## src/rtl/vector_out_pkg.sv

```systemverilog
// Shared types and default parameters for the vector output-capture slice.
package vector_out_pkg;

  localparam int unsigned DEF_DATA_WIDTH  = 19;
  localparam int unsigned DEF_VECTOR_SIZE = 6;
  localparam int unsigned DEF_DEPTH       = 8;
  localparam int unsigned DEF_CNT_WIDTH   = 16;

  typedef logic [DEF_DATA_WIDTH-1:0] lane_t;

  typedef struct packed {
    logic                              scalarMode;
    lane_t [DEF_VECTOR_SIZE-1:0]       lanes;
  } capture_entry_t;

  typedef enum logic {
    IDLE = 1'b0,
    SEND = 1'b1
  } ser_state_t;

endpackage

```

## src/rtl/sync_fifo.sv

```systemverilog
// Synchronous first-word-fall-through FIFO with registered full/empty flags.
module sync_fifo #(
  parameter int unsigned WIDTH = 8,
  parameter int unsigned DEPTH = 8
) (
  input  logic             clk_i,
  input  logic             rst_i,
  input  logic             push_i,
  input  logic             pop_i,
  input  logic [WIDTH-1:0] wdata_i,
  output logic [WIDTH-1:0] rdata_o,
  output logic             full_o,
  output logic             empty_o
);

  localparam int unsigned AW = $clog2(DEPTH);

  logic [WIDTH-1:0] mem_q [DEPTH];
  logic [AW-1:0]    wr_q, rd_q;
  logic [AW:0]      cnt_q, cnt_d;
  logic             full_q, empty_q;

  always_comb begin
    cnt_d = cnt_q;
    case ({push_i, pop_i})
      2'b10:   cnt_d = cnt_q + 1'b1;
      2'b01:   cnt_d = cnt_q - 1'b1;
      default: cnt_d = cnt_q;
    endcase
  end

  always_ff @(posedge clk_i) begin
    if (rst_i) begin
      wr_q    <= '0;
      rd_q    <= '0;
      cnt_q   <= '0;
      full_q  <= 1'b0;
      empty_q <= 1'b1;
    end else begin
      if (push_i) wr_q <= wr_q + 1'b1;
      if (pop_i)  rd_q <= rd_q + 1'b1;
      cnt_q   <= cnt_d;
      full_q  <= (cnt_d == (AW+1)'(DEPTH));
      empty_q <= (cnt_d == '0);
    end
  end

  always_ff @(posedge clk_i) begin
    if (push_i) mem_q[wr_q] <= wdata_i;
  end

  assign rdata_o = mem_q[rd_q];
  assign full_o  = full_q;
  assign empty_o = empty_q;

endmodule

```

## src/rtl/vector_output_capture.sv

```systemverilog
// Captures CPU vector results into a FIFO and serialises them lane by lane
// over a valid/ready interface, with saturating capture/drop counters.
module vector_output_capture
  import vector_out_pkg::*;
#(
  parameter int unsigned DATA_WIDTH  = DEF_DATA_WIDTH,
  parameter int unsigned VECTOR_SIZE = DEF_VECTOR_SIZE,
  parameter int unsigned DEPTH       = DEF_DEPTH,
  parameter int unsigned CNT_WIDTH   = DEF_CNT_WIDTH
) (
  input  logic                              clock,
  input  logic                              reset,
  input  logic [VECTOR_SIZE*DATA_WIDTH-1:0] out,
  input  logic                              outFlag,
  input  logic                              scalarMode,
  output logic [DATA_WIDTH-1:0]             laneData,
  output logic                              laneValid,
  input  logic                              laneReady,
  output logic [$clog2(VECTOR_SIZE)-1:0]    laneIndex,
  output logic                              lastLane,
  output logic                              full,
  output logic                              empty,
  output logic [CNT_WIDTH-1:0]              captureCount,
  output logic [CNT_WIDTH-1:0]              dropCount
);

  localparam int unsigned IW = $clog2(VECTOR_SIZE);
  localparam int unsigned VW = VECTOR_SIZE * DATA_WIDTH;
  localparam int unsigned EW = 1 + VW;
  localparam logic [IW-1:0] LAST_IDX = IW'(VECTOR_SIZE - 1);

  logic [EW-1:0] head;
  logic          fifo_full, fifo_empty;
  logic          push, pop, room, xfer, final_beat;

  ser_state_t     state_q, state_d;
  logic [VW-1:0]  lanes_q, lanes_d;
  logic           scalar_q, scalar_d;
  logic [IW-1:0]  idx_q, idx_d;
  logic [CNT_WIDTH-1:0] cap_q, cap_d, drop_q, drop_d;

  // A pop on this edge frees a slot, so a full FIFO can still accept the push.
  assign room = !fifo_full || pop;
  assign push = outFlag && room;

  sync_fifo #(
    .WIDTH(EW),
    .DEPTH(DEPTH)
  ) u_fifo (
    .clk_i   (clock),
    .rst_i   (reset),
    .push_i  (push),
    .pop_i   (pop),
    .wdata_i ({scalarMode, out}),
    .rdata_o (head),
    .full_o  (fifo_full),
    .empty_o (fifo_empty)
  );

  assign laneValid  = (state_q == SEND);
  assign xfer       = laneValid && laneReady;
  assign final_beat = scalar_q ? (idx_q == '0) : (idx_q == LAST_IDX);

  always_comb begin
    state_d  = state_q;
    lanes_d  = lanes_q;
    scalar_d = scalar_q;
    idx_d    = idx_q;
    pop      = 1'b0;
    case (state_q)
      IDLE: begin
        if (!fifo_empty) pop = 1'b1;
      end
      SEND: begin
        if (xfer) begin
          if (final_beat) begin
            if (!fifo_empty) pop = 1'b1;
            else             state_d = IDLE;
          end else begin
            lanes_d = lanes_q >> DATA_WIDTH;
            idx_d   = idx_q + 1'b1;
          end
        end
      end
      default: state_d = IDLE;
    endcase
    if (pop) begin
      lanes_d  = head[VW-1:0];
      scalar_d = head[EW-1];
      idx_d    = '0;
      state_d  = SEND;
    end
  end

  always_comb begin
    cap_d  = cap_q;
    drop_d = drop_q;
    if (push && (cap_q != '1))               cap_d  = cap_q + 1'b1;
    if (outFlag && !room && (drop_q != '1))  drop_d = drop_q + 1'b1;
  end

  always_ff @(posedge clock) begin
    if (reset) begin
      state_q  <= IDLE;
      lanes_q  <= '0;
      scalar_q <= 1'b0;
      idx_q    <= '0;
      cap_q    <= '0;
      drop_q   <= '0;
    end else begin
      state_q  <= state_d;
      lanes_q  <= lanes_d;
      scalar_q <= scalar_d;
      idx_q    <= idx_d;
      cap_q    <= cap_d;
      drop_q   <= drop_d;
    end
  end

  assign laneData     = lanes_q[DATA_WIDTH-1:0];
  assign laneIndex    = idx_q;
  assign lastLane     = laneValid && final_beat;
  assign full         = fifo_full;
  assign empty        = fifo_empty;
  assign captureCount = cap_q;
  assign dropCount    = drop_q;

endmodule
```

## config.mk

```make
export PLATFORM = asap7
export DESIGN_NAME = vector_output_capture
export DESIGN_NICKNAME = d
export VERILOG_FILES = /design/src/rtl/vector_out_pkg.sv /design/src/rtl/sync_fifo.sv /design/src/rtl/vector_output_capture.sv
export SDC_FILE = /design/constraint.sdc
export NUM_CORES = 1
export LEC_CHECK = 0
export BUFFER_PORTS_ARGS = -buffer_cell BUFx2_ASAP7_75t_R
export CELL_PAD_IN_SITES_DETAIL_PLACEMENT = 0
export CELL_PAD_IN_SITES_GLOBAL_PLACEMENT = 1
export CORE_UTILIZATION = 45
export CORNER = TC
export DETAILED_ROUTE_END_ITERATION = 8
export HOLD_SLACK_MARGIN = 2.0
export PLACE_DENSITY = 0.87
export REMOVE_ABC_BUFFERS = 1
export SYNTH_ARGS = -nofsm -noshare
export SYNTH_HDL_FRONTEND = slang
export SYNTH_SLANG_ARGS = --single-unit
```

## constraint.sdc

```tcl
# times in ps, capacitances in fF
create_clock -name clock -period 380 [get_ports clock]
set_clock_uncertainty 10 [all_clocks]
set_input_delay 19 -clock clock [delete_from_list [all_inputs] [get_ports clock]]
set_output_delay 19 -clock clock [all_outputs]
set_load 1 [all_outputs]
```

==> flow_summary.yaml <==
routing:
  drt-wirelength-per-cell_microns: 2.24
  vias_per_cell: 7.41
  drc: 0
  drt-total-wl_mm: 15.2
  antenna_left: 0
  drt_iter0_markers: 1148
  vias: 50300
  drtPass1Iterations: 5
min_path:
  hold_class: "input pin to flop"
run_status:
  violations: "negative setup slack"
  status: "complete, but fails checks"
setup_path:
  path_class: "flop to flop"
  cp-end-kind: "flop"
  start_kind: "flop"
  crit_arrival_ps: 470
  critical_path.max_stage_delay_ps: 65
  cpMostUsedCell: "BUFx3"
  cp_data_required_time_ps: 461
  cp_top_family: "simple AND/OR/NAND/NOR gates"
  path_cells: "INVx3, OR4x1, BUFx3, BUFx3, NAND2x1, OR3x1, BUFx24, OA211x2, OA21x2"
  crit_fanout: 45
  crit_buf_inv: 4
  crit_slowest_cell: "DFFHQNx1"
sta:
  tns_ps: -116
  fmax_mhz: 2570
  relSlewSlack: 0.338
  setup_viol: 42
  hold_violations: 0
  final.min_clock_period_ps: 389
  worstMarginPinSlew_ps: 212
  fin_ws_ps: -8.73
  drv_slew: 0
  rsz0062_at_grt: "true"
  min_period_over_period: 1.02
power:
  seq_power_share: 0.444
  p_int_w: 0.0101
  p_clk_frac: 0.175
  switching_share: 0.295
  fin_total_pwr_w: 0.0144
  pwr_density_cell_mw_per_mm2: 17600
  p_sw_w: 0.00424
  power_leakage_nw: 749
  ir_drop_mv: 6.68
  power.share.combinational: 0.381
die:
  initial_core_util: 0.453
  rows: 149
  die_y_microns: 42.5
  io_pins: 177
  die_w_microns: 42.5
  dieArea_sq_mm: 0.00181
  coreArea_sq_mm: 0.00163
logic_synthesis:
  yosys_warnings: 1
  synthArstFlopShare: 0
  ys_ff_latch: 1086
  synthFlopType: "DFFHQNx1"
  synth.distinct_cells: 33
  netlist_area_sq_um: 738
  netlist_instances: 5756
  synth-seq-area-share: 0.429
  avgSynthCellArea_sq_um: 0.128
clocking:
  ctsHtreeMaxLevel: 2
  clk-insertion-delay-late_ps: 112
  cts_tree: "done"
  max-clock-path-buffers: 3
  cts_sinks: 1086
  clkTransAtPathRegs_ps: 22
  cts-root-buf: "BUFx8"
  numCtsBuffers: 57
cells_and_area:
  fin_area_sq_um: 816
  regArea_sq_um: 317
  diodes: 0
  fillerInstances: 7937
  nets: 6486
  fin_cells: 6784
  layout-drive-gt1-share: 0.396
  multiInputGateArea_sq_um: 348
  syn2layout_area_growth_pct: 10.5
global_routing:
  grt.overflow.total: 0
  track_usage: 0.0977
  grt_pass1_wl_mm: 23.4
  grt_pass1_vias: 44800
  grt_max_degree: 160
placed_design:
  place_inst: 6058
  place_area_sq_um: 743
  place_hpwl_mm: 9.30
  place_congestion: 0.553
  io_buffers: 176
  dp_slack_ps: -0.561
job:
  drv_cap: 0
-- cells in the final DEF (no fill, tap or decap), types with 23 or more instances in the layout --
master / synthesis / layout
BUFx6f: 24 / 115
AOI21x1: 23 / 23
NOR2x1: 928 / 927
OR2x2: 116 / 116
AND3x1: 130 / 128
BUFx16f: 0 / 54
BUFx3: 110 / 89
OA21x2: 104 / 104
NAND2x1: 427 / 428
BUFx2: 278 / 797
AO21x1: 455 / 453
OR3x1: 247 / 247
OA211x2: 529 / 529
AND2x2: 82 / 82
AO21x2: 541 / 543
INVx1: 548 / 545
DFFHQNx1: 1086 / 1083
-- kinds of logic (layout without fill, tap and decap cells) --
family	after synthesis	in the layout	synth area share
buffers and inverters	1024	1678	0.0997
adders and majority gates	1	1	0.000277
xor gates and xnor gates	22	22	0.00478
AOI/OAI and AO/OA	1665	1665	0.233
and+or+nand+nor	1958	1959	0.233
DFF	1086	1086	0.429
-- per-stage QoR --
step	hold WS, ps	util
3_3_place_gp	46.1	0.456
2_1_floorplan	3.71	-
6_report	4.87	0.501
3_5_place_dp	46.5	0.456
4_1_cts	2.22	0.499
5_1_grt	3.67	0.501
-- tightest hold or removal path, delay by kind of cell --
kind,cells,cell delay [ps]
buf+inv,5,95
compound gates,1,25
-- worst paths after layout --
kind                    start                 end  slack, ps  cells past startpoint
max              laneIndex[0]         lanes_q[63]         -9                      9
min                    out[8]  u_fifo.mem_q[2][8]          5                      6
max reg2reg      laneIndex[0]         lanes_q[63]         -9                      9
min reg2reg  captureCount[15]    captureCount[15]         47                      1
-- cell type report --
type / instances / area share
Multi-Input combinational cell: 3647 / 0.426
Sequential cell: 1086 / 0.388
Timing Repair Buffer: 1023 / 0.111
Inverter: 551 / 0.0298
Clock buffer: 91 / 0.0291
Tap cell: 373 / 0.0133
Clock inverter: 13 / 0.00177
-- flip-flops by register name (all words and copies together) (netlist names), 3 cells and up, named ones only --
name,count
captureCount,16
dropCount,16
laneIndex,3
lanes_q,114
u_fifo.cnt_q,4
u_fifo.mem_q,920
u_fifo.rd_q,3
u_fifo.wr_q,3
-- repair_timing --
| action | in CTS | in global routing |
|---|---|---|
| hold endpoints to repair | 1011 | 1 |
| pin swaps | 2 | 8 |
| endpoints found under the setup margin | 2 | 149 |
| resized for setup | 1 | 30 |
| setup buffers | 1 | 6 |
| hold buffers | 609 | 1 |
| gates cloned | 0 | 5 |
-- synth_stat cells (all sizes together) (3+ instances only) --
cell | instances | area share
DFFHQN | 1086 | 0.43
AO21 | 996 | 0.13
NOR2 | 928 | 0.11
INV | 551 | 0.033
OA211 | 529 | 0.084
BUF | 473 | 0.067
NAND2 | 428 | 0.051
OR3 | 247 | 0.029
AND3 | 130 | 0.015
OR2 | 116 | 0.014
OA21 | 104 | 0.014
AND2 | 82 | 0.0097
AOI21 | 23 | 0.0036
XNOR2 | 19 | 0.0041
AND4 | 10 | 0.0014
OR4 | 9 | 0.0012
OAI21 | 7 | 0.0011
NOR3 | 4 | 0.00087
OR5 | 4 | 0.00063
XOR2 | 3 | 0.00065
-- power groups by stage --
stage,Clock [W],Combinational (W),Sequential (W)
2_1_floorplan,0,0.00436,0.00644
3_3_place_gp,0,0.00524,0.00650
3_5_place_dp,0,0.00529,0.00651
4_1_cts,0.00253,0.00543,0.00639
5_1_grt,0.00263,0.00573,0.00644
6_report,0.00252,0.00547,0.00638
-- per-layer routing --
layer | routed length, microns | up-vias | global-route usage | part of all wire
M7 | 0 | - | 0 | 0
M6 | 0 | 0 | 0 | 0
M5 | 260 | 0 | 0.0123 | 0.017
M4 | 1370 | 210 | 0.0141 | 0.090
M3 | 7290 | 2396 | 0.200 | 0.48
M2 | 6310 | 27500 | 0.247 | 0.41
M1 | - | 20100 | - | -
(Power assumes the default switching activity.)
